File: src/rtl/uart_axi_pkg.sv
// Shared definitions for the UART AXI-lite write side: register offsets,
// default bus widths and the write arbiter state encoding.
package uart_axi_pkg;

    localparam logic [3:0] UART_THR = 4'h0;
    localparam logic [3:0] UART_IER = 4'h4;
    localparam logic [3:0] UART_LCR = 4'hC;
    // LSR sits at byte offset 0x14, which folds onto 0x4 in the 4-bit window;
    // it is read-only, so the alias never reaches the write port.
    localparam logic [3:0] UART_LSR = 4'(8'h14);

    localparam int DEF_ADDR_W = 4;
    localparam int DEF_DATA_W = 32;

    typedef enum logic {
        IDLE  = 1'b0,
        ISSUE = 1'b1
    } arb_state_e;

endpackage

File: src/rtl/rr_priority_picker.sv
// Combinational round-robin picker: searches from last+1 upward, wrapping
// modulo NUM_REQ, and reports the first requester found.
module rr_priority_picker #(
    parameter int NUM_REQ = 4
) (
    input  logic [NUM_REQ-1:0]         req,
    input  logic [$clog2(NUM_REQ)-1:0] last,
    output logic                       any,
    output logic [$clog2(NUM_REQ)-1:0] winner
);

    localparam int IDX_W = $clog2(NUM_REQ);

    always_comb begin
        int w_idx;
        any    = |req;
        winner = '0;
        w_idx  = 0;
        // Walk from farthest to nearest so the closest requester after 'last' wins.
        for (int k = NUM_REQ; k >= 1; k--) begin
            w_idx = (int'(last) + k) % NUM_REQ;
            if (req[IDX_W'(w_idx)]) begin
                winner = IDX_W'(w_idx);
            end
        end
    end

endmodule

File: src/rtl/uart_axi_wr_arbiter.sv
// Round-robin arbiter sharing the UART's single AXI-lite write port between
// several requesters, with a watchdog that aborts writes the UART never takes.
module uart_axi_wr_arbiter
    import uart_axi_pkg::*;
#(
    parameter int NUM_REQ = 4,
    parameter int ADDR_W  = DEF_ADDR_W,
    parameter int DATA_W  = DEF_DATA_W,
    parameter int TIMEOUT = 255
) (
    input  logic                         clk,
    input  logic                         rst_n,
    input  logic [NUM_REQ-1:0]           req_valid,
    input  logic [NUM_REQ*ADDR_W-1:0]    req_addr,
    input  logic [NUM_REQ*DATA_W-1:0]    req_data,
    output logic [NUM_REQ-1:0]           req_done,
    output logic [NUM_REQ-1:0]           req_err,
    output logic [ADDR_W-1:0]            axi_awaddr,
    output logic [DATA_W-1:0]            axi_wdata,
    output logic                         axi_wvalid,
    input  logic                         axi_wready,
    output logic                         busy,
    output logic [$clog2(NUM_REQ)-1:0]   grant_id
);

    localparam int               IDX_W    = $clog2(NUM_REQ);
    localparam int               CNT_W    = (TIMEOUT > 0) ? $clog2(TIMEOUT + 1) : 1;
    localparam logic             WDOG_EN  = (TIMEOUT != 0);
    localparam logic [CNT_W-1:0] CNT_LIM  = (TIMEOUT > 0) ? CNT_W'(TIMEOUT - 1) : '0;
    localparam logic [IDX_W-1:0] LAST_RST = IDX_W'(NUM_REQ - 1);

    arb_state_e          r_state;
    logic [ADDR_W-1:0]   r_awaddr;
    logic [DATA_W-1:0]   r_wdata;
    logic                r_wvalid;
    logic [NUM_REQ-1:0]  r_done;
    logic [NUM_REQ-1:0]  r_err;
    logic [IDX_W-1:0]    r_grant;
    logic [IDX_W-1:0]    r_last;
    logic [CNT_W-1:0]    r_cnt;

    logic                w_any;
    logic [IDX_W-1:0]    w_winner;
    logic                w_timeout;

    rr_priority_picker #(
        .NUM_REQ (NUM_REQ)
    ) u_picker (
        .req    (req_valid),
        .last   (r_last),
        .any    (w_any),
        .winner (w_winner)
    );

    assign w_timeout = WDOG_EN && (r_cnt == CNT_LIM);

    always_ff @(posedge clk or negedge rst_n) begin
        if (!rst_n) begin
            r_state  <= IDLE;
            r_awaddr <= '0;
            r_wdata  <= '0;
            r_wvalid <= 1'b0;
            r_done   <= '0;
            r_err    <= '0;
            r_grant  <= '0;
            r_last   <= LAST_RST;
            r_cnt    <= '0;
        end else begin
            r_done <= '0;
            r_err  <= '0;
            case (r_state)
                IDLE: begin
                    if (w_any) begin
                        r_awaddr <= req_addr[int'(w_winner)*ADDR_W +: ADDR_W];
                        r_wdata  <= req_data[int'(w_winner)*DATA_W +: DATA_W];
                        r_wvalid <= 1'b1;
                        r_grant  <= w_winner;
                        r_cnt    <= '0;
                        r_state  <= ISSUE;
                    end
                end
                ISSUE: begin
                    // A ready on the limit cycle still counts as a completed write.
                    if (axi_wready) begin
                        r_wvalid         <= 1'b0;
                        r_done[r_grant]  <= 1'b1;
                        r_last           <= r_grant;
                        r_state          <= IDLE;
                    end else if (w_timeout) begin
                        r_wvalid         <= 1'b0;
                        r_err[r_grant]   <= 1'b1;
                        r_last           <= r_grant;
                        r_state          <= IDLE;
                    end else if (r_cnt != {CNT_W{1'b1}}) begin
                        r_cnt <= r_cnt + 1'b1;
                    end
                end
                default: r_state <= IDLE;
            endcase
        end
    end

    assign axi_awaddr = r_awaddr;
    assign axi_wdata  = r_wdata;
    assign axi_wvalid = r_wvalid;
    assign req_done   = r_done;
    assign req_err    = r_err;
    assign grant_id   = r_grant;
    assign busy       = (r_state == ISSUE);

endmodule

File: config.mk
export PLATFORM = ihp-sg13g2
export DESIGN_NAME = uart_axi_wr_arbiter
export DESIGN_NICKNAME = d
export VERILOG_FILES = /design/src/rtl/uart_axi_pkg.sv /design/src/rtl/rr_priority_picker.sv /design/src/rtl/uart_axi_wr_arbiter.sv
export SDC_FILE = /design/constraint.sdc
export NUM_CORES = 1
export LEC_CHECK = 0
export BUFFER_PORTS_ARGS = -buffer_cell sg13g2_buf_1
export CAP_MARGIN = 20
export CORE_UTILIZATION = 50
export CTS_BUF_LIST = sg13g2_buf_16
export DETAILED_ROUTE_END_ITERATION = 6
export PLACE_DENSITY = 0.88
export REMOVE_ABC_BUFFERS = 1
export SYNTH_ARGS = -nofsm -noshare
export SYNTH_HDL_FRONTEND = slang
export SYNTH_HIERARCHICAL = 1
export SYNTH_SLANG_ARGS = --single-unit
File: constraint.sdc
create_clock -name clk -period 4.4 [get_ports clk]
set_input_delay 1.1 -clock clk [delete_from_list [all_inputs] [get_ports clk]]
set_output_delay 1.1 -clock clk [all_outputs]
set_load 0.01 [all_outputs]
# Word-level counts from Yosys, hierarchy flattened
# Cells that the tools add are included.
# totals
wordCells	75
output_inout_bits	48
regBits	58
input_bits	151
# classes
mux	38
eq_ne	7
shifts	2
n_addsub	5
n_lt_le_gt_ge	6
bitwise	1
reduce_logical	7
# op_table
op	n
$shiftx A128 B8 Y32	1
$mux W8	4
$mux W4	5
$lt A2 B4 Y1 const B	4
$pmux W8 S2	1
$shiftx A16 B5 Y4	1
$mux W1	15
$mux W2	6
$add A8 B1 Y8 const B	1
$bmux W1 S2	4
$eq A8 B8 Y1 const B	1
$ne A8 B8 Y1 const B	1
$reduce_and A2 Y1	3
$add A2 B1 Y2 const B	2
$add A2 B2 Y2 const B	2
$ne A2 B1 Y1 const B	2
$ne A2 B2 Y1 const B	2
$pmux W1 S2	2
$reduce_and A4 Y1	1
$reduce_or A4 Y1	1
$lt A2 B3 Y1 const B	1
$ne A3 B2 Y1 const B	1
$demux W1 S2	1
$ge A2 B1 Y1 const B	1
3 further kinds	3

# Logic depth before layout (Yosys ltp)
# Gate-level depths: netlist of the first run.
# depth
ltp_word	9
depth_mapped	8
mapped_depth_nobuf	6

# Hierarchy
# Netlist of the first run, hierarchy kept.
# by_module_without_submodules
module	seq_area_each_um2	n_inst	area_each_um2	cells_each
uart_axi_wr_arbiter	2841.4	1	5744.4	222
rr_priority_picker	0.0	1	141.5	15

# Worst setup path before layout of the first run
# OpenSTA, ideal clock, no wires.
# synth_timing
kind	input port to flip-flop
from	input port req_valid[3]
to	register r_awaddr[0], in the netlist axi_awaddr[0]
setup_ns	0.122
path_slack_ns	2.263
path_stages	7
arrival_time_ns	2.015
n_path_buf	2
required_ns	4.278
path_cell_list	nor2b_1 a21oi_1 o21ai_1 buf_8 buf_4 mux4_1 mux2_1
# synth_between
elab_chain_len	8
word_cells_on_any_way	19
cone_classes	1 x shift; 16 x mux; 2 x reduce/logical
# synth_rtl
element	line	rtl
start: declaration	uart_axi_wr_arbiter.sv:13	input logic [NUM_REQ-1:0] req_valid,
$bmux W1 S2	rr_priority_picker.sv:22	if (req[IDX_W'(w_idx)]) begin
$mux W1 (not written as such) (2 in series)	rr_priority_picker.sv:22	
$mux W2 (3 in series)	rr_priority_picker.sv:22	
$mux W2 *	rr_priority_picker.sv:22	
named net w_winner[0]	uart_axi_wr_arbiter.sv:43	logic [IDX_W-1:0] w_winner;
$shiftx A16 B5 Y4 *	uart_axi_wr_arbiter.sv:74	r_awaddr <= req_addr[int'(w_winner)*ADDR_W +: ADDR_W];
end signal: assignment	uart_axi_wr_arbiter.sv:74	
end: declaration	uart_axi_wr_arbiter.sv:33	logic [ADDR_W-1:0] r_awaddr;
# Mark *: on every way through the listed nets, which the timed path passes. The rest lies on a longest branch. The select of a mux whose other input is x is not followed.
# A chain may end at the register's enable or synchronous reset.

# Worst setup path after layout of the first run
# layout_timing
from	input port req_valid[3]
to	register r_wdata[18], in the netlist axi_wdata[18]
# layout_between
elab_chain_len	8
word_cells_on_any_way	19
cone_classes	1 x shift; 16 x mux; 2 x reduce/logical
# layout_rtl
element	line	rtl
$bmux W1 S2	rr_priority_picker.sv:22	
$mux W1 (not written as such) (2 in series)	rr_priority_picker.sv:22	
$mux W2 (3 in series)	rr_priority_picker.sv:22	
$mux W2 *	rr_priority_picker.sv:22	
named net w_winner[0]	uart_axi_wr_arbiter.sv:43	
$shiftx A128 B8 Y32 *	uart_axi_wr_arbiter.sv:75	r_wdata <= req_data[int'(w_winner)*DATA_W +: DATA_W];
end signal: assignment	uart_axi_wr_arbiter.sv:75	
end: declaration	uart_axi_wr_arbiter.sv:34	logic [DATA_W-1:0] r_wdata;
# Marked as above.

==> results of run 1 <==
-- synthesized netlist by cell type (all sizes together) (2+ instances only) --
| cell | number | area [um^2] |
|---|---|---|
| nand3 | 2 | 18.1 |
| inv | 13 | 70.8 |
| nand2 | 10 | 72.6 |
| buf | 15 | 187 |
| a21o | 3 | 38.1 |
| nand2b | 3 | 27.2 |
| nor2 | 14 | 102 |
| a21oi | 6 | 54.4 |
| o21ai | 11 | 99.8 |
| or2 | 2 | 18.1 |
| mux4 | 36 | 1370 |
| mux2 | 41 | 746 |
| and4 | 3 | 45.4 |
| nor2b | 6 | 54.4 |
| nor3 | 8 | 72.6 |
| and2 | 2 | 18.1 |
| dfrbpq | 58 | 2840 |
-- final timing paths --
path                                    from       endpoint  slack (ns)  cells past startpoint
worst max-delay path            req_valid[3]  axi_wdata[18]        1.73                      7
worst min-delay path                r_cnt[7]       r_cnt[7]        0.29                      2
worst max register to register     r_last[1]  axi_wdata[18]        2.50                      7
worst min register to register      r_cnt[7]       r_cnt[7]        0.29                      2
max in group asynchronous              rst_n  axi_wdata[20]        2.35                      5
min in group asynchronous              rst_n  axi_awaddr[1]        1.17                      1
-- logic make-up (layout without fill, tap and decap cells) --
logic type / count (synthesis) / in the layout
and+or+nand+nor: 53 / 53
DFF: 58 / 58
buffers and inverters: 28 / 261
AOI/OAI and AO/OA: 21 / 21
muxes: 77 / 77
-- worst max-delay path, cell delays in order --
cell,delay (ns)
buf_1,0.09
nor2b_1,0.16
a21oi_1,0.07
o21ai_1,0.56
buf_2,0.37
mux4_1,0.28
mux2_1,0.12
-- report_power, final --
group          internal, mW  switching, mW  total, mW
Clock                 0.560          0.194      0.754
Sequential             1.02         0.0935       1.12
Combinational         0.535          0.382      0.917
Total                  2.12          0.670       2.79
-- per-stage QoR --
stage | utilization (%) | setup TNS, ns | cells | hold WS, ns | worst slack (ns)
after floorplan | - | -8.98 | 222 | 0.269 | -0.249
after global placement | 64.2 | 0 | 447 | 0.285 | 1.60
after detailed placement | 64.2 | 0 | 447 | 0.287 | 1.48
after CTS | 71.2 | 0 | 470 | 0.293 | 1.70
after global routing | 71.2 | 0 | 470 | 0.323 | 1.59
final | 71.2 | 0 | 470 | 0.290 | 1.73
-- flip-flops by register name (all words and copies together) (netlist names) --
| name | cells |
|---|---|
| axi_awaddr | 4 |
| axi_wdata | 32 |
| axi_wvalid | 1 |
| busy | 1 |
| grant_id | 2 |
| r_cnt | 8 |
| r_last | 2 |
| req_done | 4 |
| req_err | 4 |
-- cell type report --
type / count / area, um^2
inverters: 13 / 70.8
clock buffers: 17 / 771
fillers: 515 / 3290
flip-flops and latches: 58 / 2840
clock inverters: 6 / 32.7
repair buffers: 225 / 1640
multi-input cells: 151 / 2790
-- per-layer routing --
metal / vias up / share of wire, % / GRT usage, %
Metal2: 1236 / 58 / 28.7
Metal3: 95 / 39 / 14.1
Metal1: 1441 / - / -
Metal5: - / 0 / 0
Metal4: 0 / 3.5 / 0.136
==> impl_metrics.json, run 1 <==
{
  "status": "finished with violations",
  "violations": "max-fanout violations",
  "pin_count": 199,
  "clk_path_buf_depth": 2,
  "layout.cells.most_common": "buf_1",
  "vias": 2772,
  "grt_use_total_pct": 10.3,
  "synthSimpleGateAreaFrac_pct": 7.92,
  "vias_per_cell": 5.90,
  "clockRootBuffer": "buf_16",
  "critPathRequiredTime_ns": 4.48,
  "min_period_ns": 2.67,
  "rsz0062_at_grt": "false",
  "worst_setup_path_start_kind": "input port",
  "dieHeight_um": 144,
  "cts_tree": "done",
  "synth_area_mm2": 0.00589,
  "clk_latency_ns": 0.21,
  "total_power_mw": 2.79,
  "path_class": "in2reg",
  "num_antenna_cells": 0,
  "grt_pass1_vias": 3017,
  "ys_seq_area_share_pct": 48.3,
  "powerDensity_mw_per_mm2": 343,
  "route.detailed.drc": 0,
  "muxShareOfSynthArea_pct": 36.0,
  "syn_inst": 237,
  "synth_compound_area_share_pct": 3.45,
  "skew_ns": 0.00607,
  "cts_setup_buffers": 0,
  "grt_pass1_wl_mm": 22.6,
  "antenna_found_initial": 0,
  "die_w_um": 144,
  "max_freq_mhz": 374,
  "hold_viol": 0,
  "cts_buffers": 17,
  "taps": 0,
  "syn_avg_cell_area_um2": 24.8,
  "port_buffers": 198,
  "wl_metal2_mm": 8.77,
  "grt_max_degree": 17,
  "ys_types": 26,
  "drt-pass1-iter-count": 4,
  "final_nets": 617,
  "design_area_mm2": 0.00814,
  "slew_headroom_pct": 71.9,
  "endpoint_kind": "flop",
  "avgRoutedWirePerCell_um": 32.4,
  "die_area_mm2": 0.0206,
  "worstPathArrival_ns": 2.76,
  "drive_gt1_share_pct": 4.89,
  "ant_nets": 0,
  "h-tree-depth": 4,
  "max-cap-violations": 0,
  "gr-total-overflow": 0,
  "finalSetupViolations": 0,
  "drv_fanout": 1,
  "mostFrequentLayoutCells": "buf_1 (221), dfrbpq_1 (58), mux2_1 (40), mux4_1 (36), inv_1 (19)",
  "clock-sinks": 58,
  "ir_worst_vdd_v": 0.00350,
  "synth_comb_area_leader": "multiplexers",
  "postCtsHoldBufs": 0,
  "worstPathMaxFanout": 8,
  "core-area_mm2": 0.0114,
  "synth_flop_cell": "dfrbpq_1",
  "rows": 28,
  "dr_wl_metal4_um": 532,
  "hold_path_class": "reg2reg",
  "yosys_warnings": 4,
  "dpl_cell_area_mm2": 0.00734,
  "synth_xor_area_share_pct": 0,
  "postRouteWirelength_mm": 15.2,
  "synth-seq-cells": 58,
  "ctsResizeCount": 0,
  "slew_violations": 0,
  "finalCritPeriodShare_pct": 60.8,
  "start_util_pct": 51.5,
  "dp_hpwl_mm": 12.5,
  "clk_pin_slew_ns": 0.02,
  "drt_iter0_markers": 175,
  "power_leakage_nw": 267,
  "tightestPinTransition_ns": 0.706,
  "area_delta_synth_final_pct": 38.3,
  "wl_metal3_mm": 5.92,
  "gp_congestion": 0.613
}
Note: power is estimated with default switching activity, not from simulation.
==> run 2, diff against run 1 <==
--- a/config.mk
+++ b/config.mk
@@ -7,10 +7,10 @@
 export LEC_CHECK = 0
 export BUFFER_PORTS_ARGS = -buffer_cell sg13g2_buf_1
 export CAP_MARGIN = 20
-export CORE_UTILIZATION = 50
+export CORE_UTILIZATION = 42
 export CTS_BUF_LIST = sg13g2_buf_16
 export DETAILED_ROUTE_END_ITERATION = 6
-export PLACE_DENSITY = 0.88
+export PLACE_DENSITY = 0.79
 export REMOVE_ABC_BUFFERS = 1
 export SYNTH_ARGS = -nofsm -noshare
 export SYNTH_HDL_FRONTEND = slang
==> constraint.sdc (replaced) <==
create_clock -name clk -period 2.2 [get_ports clk]
set_input_delay 0.55 -clock clk [delete_from_list [all_inputs] [get_ports clk]]
set_output_delay 0.55 -clock clk [all_outputs]
set_load 0.01 [all_outputs]
==> run 2 against run 1 <==
The run still ends with max-fanout violations unresolved; sequential cell count stayed put; critical path depth is 1 higher; hold slack better by 0.016 ns; design area is 0.85% higher; setup slack worse by 1.2 ns; combinational power is 100% higher; sequential power is 98% higher; cell count is 0.64% higher; critical endpoint unchanged.
==> impl_metrics.json, run 2 (same netlist as run 1, synthesis figures left out) <==
{
  "wl_metal3_mm": 6.63,
  "rows": 30,
  "die_w_um": 153,
  "critPathRequiredTime_ns": 2.29,
  "postCtsHoldBufs": 0,
  "cp_slowest_cell": "mux4_1",
  "area_delta_synth_final_pct": 39.5,
  "whs_path_depth": 2,
  "r2r_end": "axi_wdata[18]",
  "top_layer": "Metal4",
  "layout.cells.most_common": "buf_1",
  "design_area_mm2": 0.00821,
  "ir_worst_vdd_v": 0.00771,
  "worst_setup_path_start_kind": "input port",
  "start_util_pct": 44.0,
  "crit_cells": 8,
  "clk_path_buf_depth": 2,
  "max_freq_mhz": 604,
  "clockRootBuffer": "buf_16",
  "slew_headroom_pct": 87.9,
  "finalSetupViolations": 0,
  "min_period_ns": 1.66,
  "die_area_mm2": 0.0235,
  "port_buffers": 198,
  "cts_tree": "done",
  "violations": "max-fanout violations",
  "cp_num_buf_inv": 3,
  "grt_max_degree": 17,
  "fin_ws_ns": 0.545,
  "clk_latency_ns": 0.21,
  "fillers": 660,
  "postRouteWirelength_mm": 14.5,
  "cp-endpoint": "axi_wdata[18]",
  "taps": 0,
  "pin_count": 199,
  "finalCritPeriodShare_pct": 75.2,
  "slew_violations": 0,
  "mostFrequentLayoutCells": "buf_1 (217), dfrbpq_1 (58), mux2_1 (40), mux4_1 (36), inv_1 (19)",
  "tightestPinTransition_ns": 0.304,
  "endpoint_kind": "flop",
  "powerDensity_mw_per_mm2": 680,
  "grt_pass1_vias": 3013,
  "gp_congestion": 0.666,
  "grt_use_total_pct": 8.43,
  "path_cells": "buf_1 > nor2b_1 > a21oi_1 > o21ai_1 > buf_8 > buf_2 > mux4_1 > mux2_1",
  "cts_setup_buffers": 0,
  "dp_hpwl_mm": 12.3,
  "seqCellArea_mm2": 0.00284,
  "final_nets": 620,
  "r2r_start": "r_last[1]",
  "holdWs_ns": 0.307,
  "worstPathArrival_ns": 1.74,
  "clock-sinks": 58,
  "grt_pass1_wl_mm": 21.9,
  "cts_buffers": 17,
  "rrSetupSlack_ns": 0.76,
  "vias": 2669,
  "drt_iter0_markers": 76,
  "total_power_mw": 5.58,
  "avgRoutedWirePerCell_um": 30.7,
  "h-tree-depth": 4,
  "largest_reg_flops": 32,
  "hold_viol": 0,
  "vias_per_cell": 5.64,
  "drive_gt1_share_pct": 6.34,
  "clk_pin_slew_ns": 0.02,
  "drv_fanout": 1,
  "drt-pass1-iter-count": 4,
  "multi_input_area_mm2": 0.00279,
  "rr_worst_depth": 8,
  "pre_cts_ws_ns": 0.316,
  "route.detailed.drc": 0,
  "worstPathMaxFanout": 8,
  "ctsResizeCount": 0,
  "rsz0062_at_grt": "false",
  "max_stage_delay_ns": 0.28,
  "wl_metal2_mm": 7.58,
  "worstSetupStartpoint": "req_valid[3]",
  "gr-total-overflow": 0,
  "dpl_cell_area_mm2": 0.00741,
  "hold_path_class": "reg2reg",
  "num_antenna_cells": 0,
  "path_class": "in2reg",
  "core-area_mm2": 0.0134,
  "status": "finished with violations",
  "dr_wl_metal4_um": 291,
  "power_leakage_nw": 387,
  "ant_nets": 0,
  "dieHeight_um": 153,
  "skew_ns": 0.00443,
  "cp_top_family": "buffers and inverters",
  "antenna_found_initial": 0,
  "max-cap-violations": 0
}
==> run 2: cell count changes in the layout (fill, tap and decap cells not counted) <==
cell and delta:
buf_1 -4, buf_2 +4, buf_4 +1, buf_8 +2
==> run 2: final cells by class <==
| type | instances | share of cell area [%] |
|---|---|---|
| Inverter | 13 | 0.862 |
| Timing Repair Buffer | 228 | 20.8 |
| Sequential cell | 58 | 34.6 |
| Clock inverter | 6 | 0.398 |
| Multi-Input combinational cell | 151 | 33.9 |
| Clock buffer | 17 | 9.39 |
==> run 2: metrics by stage <==
| step | TNS [ns] | instances | utilization [%] |
|---|---|---|---|
| finish | 0 | 473 | 61.3 |
| global route | 0 | 473 | 61.3 |
| CTS | 0 | 473 | 61.3 |
| detailed placement | 0 | 450 | 55.3 |
| global placement | 0 | 450 | 55.3 |
| floorplan | -71.74 | 222 | - |
==> run 2: power by group <==
part / switching [mW] / internal [mW] / total, mW
combinational: 0.741 / 1.10 / 1.84
sequential: 0.166 / 2.05 / 2.22
clock: 0.402 / 1.12 / 1.52
==> run 2: layer usage <==
metal / up-vias / global-route usage [%]
Metal5: - / 0
Metal2: 1192 / 20.5
Metal4: 0 / 0.329
Metal3: 36 / 13.7
Metal1: 1441 / -
==> run 2: worst min-delay path by stage <==
| stage | endpoint | from | slack (ns) |
|---|---|---|---|
| final | r_cnt[7] | r_cnt[7] | 0.31 |
| after global routing | r_cnt[7] | r_cnt[7] | 0.32 |
| after CTS | r_cnt[7] | r_cnt[7] | 0.30 |
| after detailed placement | r_cnt[7] | r_cnt[7] | 0.29 |
| after global placement | r_cnt[7] | r_cnt[7] | 0.28 |
| after floorplan | r_cnt[7] | r_cnt[7] | 0.27 |
==> run 2: tightest hold or removal path: stages, from the launching register on <==
cell and delay, ns:
dfrbpq_1 0.18, inv_1 0.04, a21oi_1 0.05
==> run 3, diff against run 2 <==
--- a/config.mk
+++ b/config.mk
@@ -7,10 +7,10 @@
 export LEC_CHECK = 0
 export BUFFER_PORTS_ARGS = -buffer_cell sg13g2_buf_1
 export CAP_MARGIN = 20
-export CORE_UTILIZATION = 42
+export CORE_UTILIZATION = 47
 export CTS_BUF_LIST = sg13g2_buf_16
 export DETAILED_ROUTE_END_ITERATION = 6
-export PLACE_DENSITY = 0.79
+export PLACE_DENSITY = 0.84
 export REMOVE_ABC_BUFFERS = 1
 export SYNTH_ARGS = -nofsm -noshare
 export SYNTH_HDL_FRONTEND = slang
==> constraint.sdc (replaced) <==
create_clock -name clk -period 1.6 [get_ports clk]
set_input_delay 0.4 -clock clk [delete_from_list [all_inputs] [get_ports clk]]
set_output_delay 0.4 -clock clk [all_outputs]
set_load 0.01 [all_outputs]
==> run 3 against run 2 <==
The flow still finishes with violations (max-fanout violations); global-route usage rose by 0.87 points; sequential share of layout area down 0.93 points; clock-buffer cell count stayed put; cell count grew 1.1%; combinational power up 48%; die area shrank 8.3%; non-clock buffer count grew 5.
==> impl_metrics.json, run 3 (same netlist as run 1, synthesis figures left out) <==
{
  "worst_setup_path_start_kind": "input port",
  "ant_nets": 0,
  "antenna_found_initial": 0,
  "grt_max_degree": 17,
  "rr_worst_depth": 8,
  "cp_slowest_cell": "mux4_1",
  "avgRoutedWirePerCell_um": 29.9,
  "crit_cells": 8,
  "final_nets": 625,
  "cp_num_buf_inv": 3,
  "num_antenna_cells": 0,
  "seq_power_share_pct": 39.1,
  "largest_reg_flops": 32,
  "cp-endpoint": "axi_awaddr[1]",
  "max-cap-violations": 0,
  "port_buffers": 198,
  "hold_viol": 0,
  "combPwrFrac_pct": 34.6,
  "clock-sinks": 58,
  "h-tree-depth": 4,
  "pre_cts_ws_ns": 0.000341,
  "postRouteWirelength_mm": 14.3,
  "violations": "max-fanout violations",
  "max_stage_delay_ns": 0.24,
  "clockRootBuffer": "buf_16",
  "switchingPower_mw": 1.84,
  "hold_path_class": "reg2reg",
  "slew_headroom_pct": 90.4,
  "worstSetupStartpoint": "req_valid[2]",
  "min_period_ns": 1.40,
  "slew_violations": 0,
  "dp_hpwl_mm": 12.2,
  "drt_iter0_markers": 139,
  "area_delta_synth_final_pct": 43.4,
  "fin_ws_ns": 0.200,
  "critPathRequiredTime_ns": 1.69,
  "mostFrequentLayoutCells": "buf_1 (210), dfrbpq_1 (58), mux2_1 (40), mux4_1 (36), inv_1 (19)",
  "path_cells": "buf_1 > nor2b_1 > a21oi_1 > o21ai_1 > buf_8 > buf_2 > mux4_1 > mux2_1",
  "endpoint_kind": "flop",
  "worstPathMaxFanout": 8,
  "vias": 2737,
  "layout.cells.most_common": "buf_1",
  "finalCritPeriodShare_pct": 87.5,
  "clk_pin_slew_ns": 0.02,
  "cp_top_family": "buffers and inverters",
  "worstPathArrival_ns": 1.50,
  "gp_congestion": 0.648,
  "power_leakage_nw": 314,
  "tightestPinTransition_ns": 0.241,
  "drt-pass1-iter-count": 4,
  "rrSetupSlack_ns": 0.22,
  "dieHeight_um": 147,
  "rsz0062_at_grt": "false",
  "powerDensity_mw_per_mm2": 933,
  "grt_pass1_wl_mm": 21.8,
  "path_class": "in2reg",
  "finalSetupViolations": 0,
  "fillers": 519,
  "start_util_pct": 48.2,
  "pin_count": 199,
  "clk_path_buf_depth": 2,
  "rows": 29,
  "p_clk_share_pct": 26.3,
  "gr-total-overflow": 0,
  "ir_worst_vdd_v": 0.00672,
  "grt_pass1_vias": 3078,
  "cts_buffers": 17,
  "cts_tree": "done",
  "taps": 0,
  "postCtsHoldBufs": 0,
  "drv_fanout": 1,
  "ctsResizeCount": 0,
  "status": "finished with violations",
  "p_sw_share_pct": 23.4,
  "die_area_mm2": 0.0216,
  "grt_use_total_pct": 9.30,
  "skew_ns": 0.0104,
  "die_w_um": 147,
  "p_int_mw": 6.03,
  "r2r_start": "r_last[1]",
  "core-area_mm2": 0.0122,
  "route.detailed.drc": 0,
  "clk_latency_ns": 0.21,
  "cts_setup_buffers": 0,
  "vias_per_cell": 5.73,
  "r2r_end": "axi_awaddr[1]",
  "max_freq_mhz": 714,
  "finalSetupTns_ns": 0,
  "drive_gt1_share_pct": 8.79
}
==> run 3: worst min-delay path by stage <==
stage / from / end / slack (ns) / cells past startpoint
floorplan: r_cnt[7] / r_cnt[7] / 0.27 / 2
global placement: r_cnt[7] / r_cnt[7] / 0.28 / 2
detailed placement: r_cnt[7] / r_cnt[7] / 0.29 / 2
CTS: r_cnt[7] / r_cnt[7] / 0.30 / 2
global route: axi_wdata[22] / axi_wdata[22] / 0.32 / 1
finish: r_cnt[7] / r_cnt[7] / 0.30 / 2
==> run 3: area by class of cell <==
| class | count | area (um^2) | share of cell area (%) |
|---|---|---|---|
| clock buffer | 17 | 771 | 9.14 |
| sequential | 58 | 2840 | 33.7 |
| multi-input combinational | 151 | 2790 | 33.0 |
| timing repair buffer | 233 | 1940 | 22.9 |
| inverter | 13 | 70.8 | 0.839 |
| clock inverter | 6 | 32.7 | 0.387 |
==> run 3: tightest hold or removal path: stages, from the launching register on <==
cell and delay (ns):
dfrbpq_1 0.17, inv_1 0.03, a21oi_1 0.05
==> run 3: per-stage QoR <==
step	hold WS [ns]	std cells	total power, mW	utilization [%]	cell area (um^2)
6_report	0.303	478	7.87	69.1	8440
2_1_floorplan	0.269	222	5.25	-	5700
4_1_cts	0.301	478	7.93	69.1	8440
5_1_grt	0.324	478	8.23	69.1	8440
3_5_place_dp	0.294	455	5.83	62.5	7640
3_3_place_gp	0.283	455	5.74	62.5	7640
==> run 3: power groups by stage <==
| stage | clock network, mW | registers (mW) | logic [mW] |
|---|---|---|---|
| 4_1_cts | 2.09 | 3.09 | 2.75 |
| 6_report | 2.07 | 3.08 | 2.72 |
| 2_1_floorplan | 0 | 3.13 | 2.12 |
| 3_5_place_dp | 0 | 3.09 | 2.74 |
| 5_1_grt | 2.17 | 3.14 | 2.92 |
| 3_3_place_gp | 0 | 3.07 | 2.67 |
==> run 3: per-layer routing <==
layer	global-route usage [%]	vias up	routed length (um)
Metal5	0	-	0
Metal4	0.193	0	275
Metal3	15.2	53	6570
Metal2	22.7	1225	7450
Metal1	-	1459	-
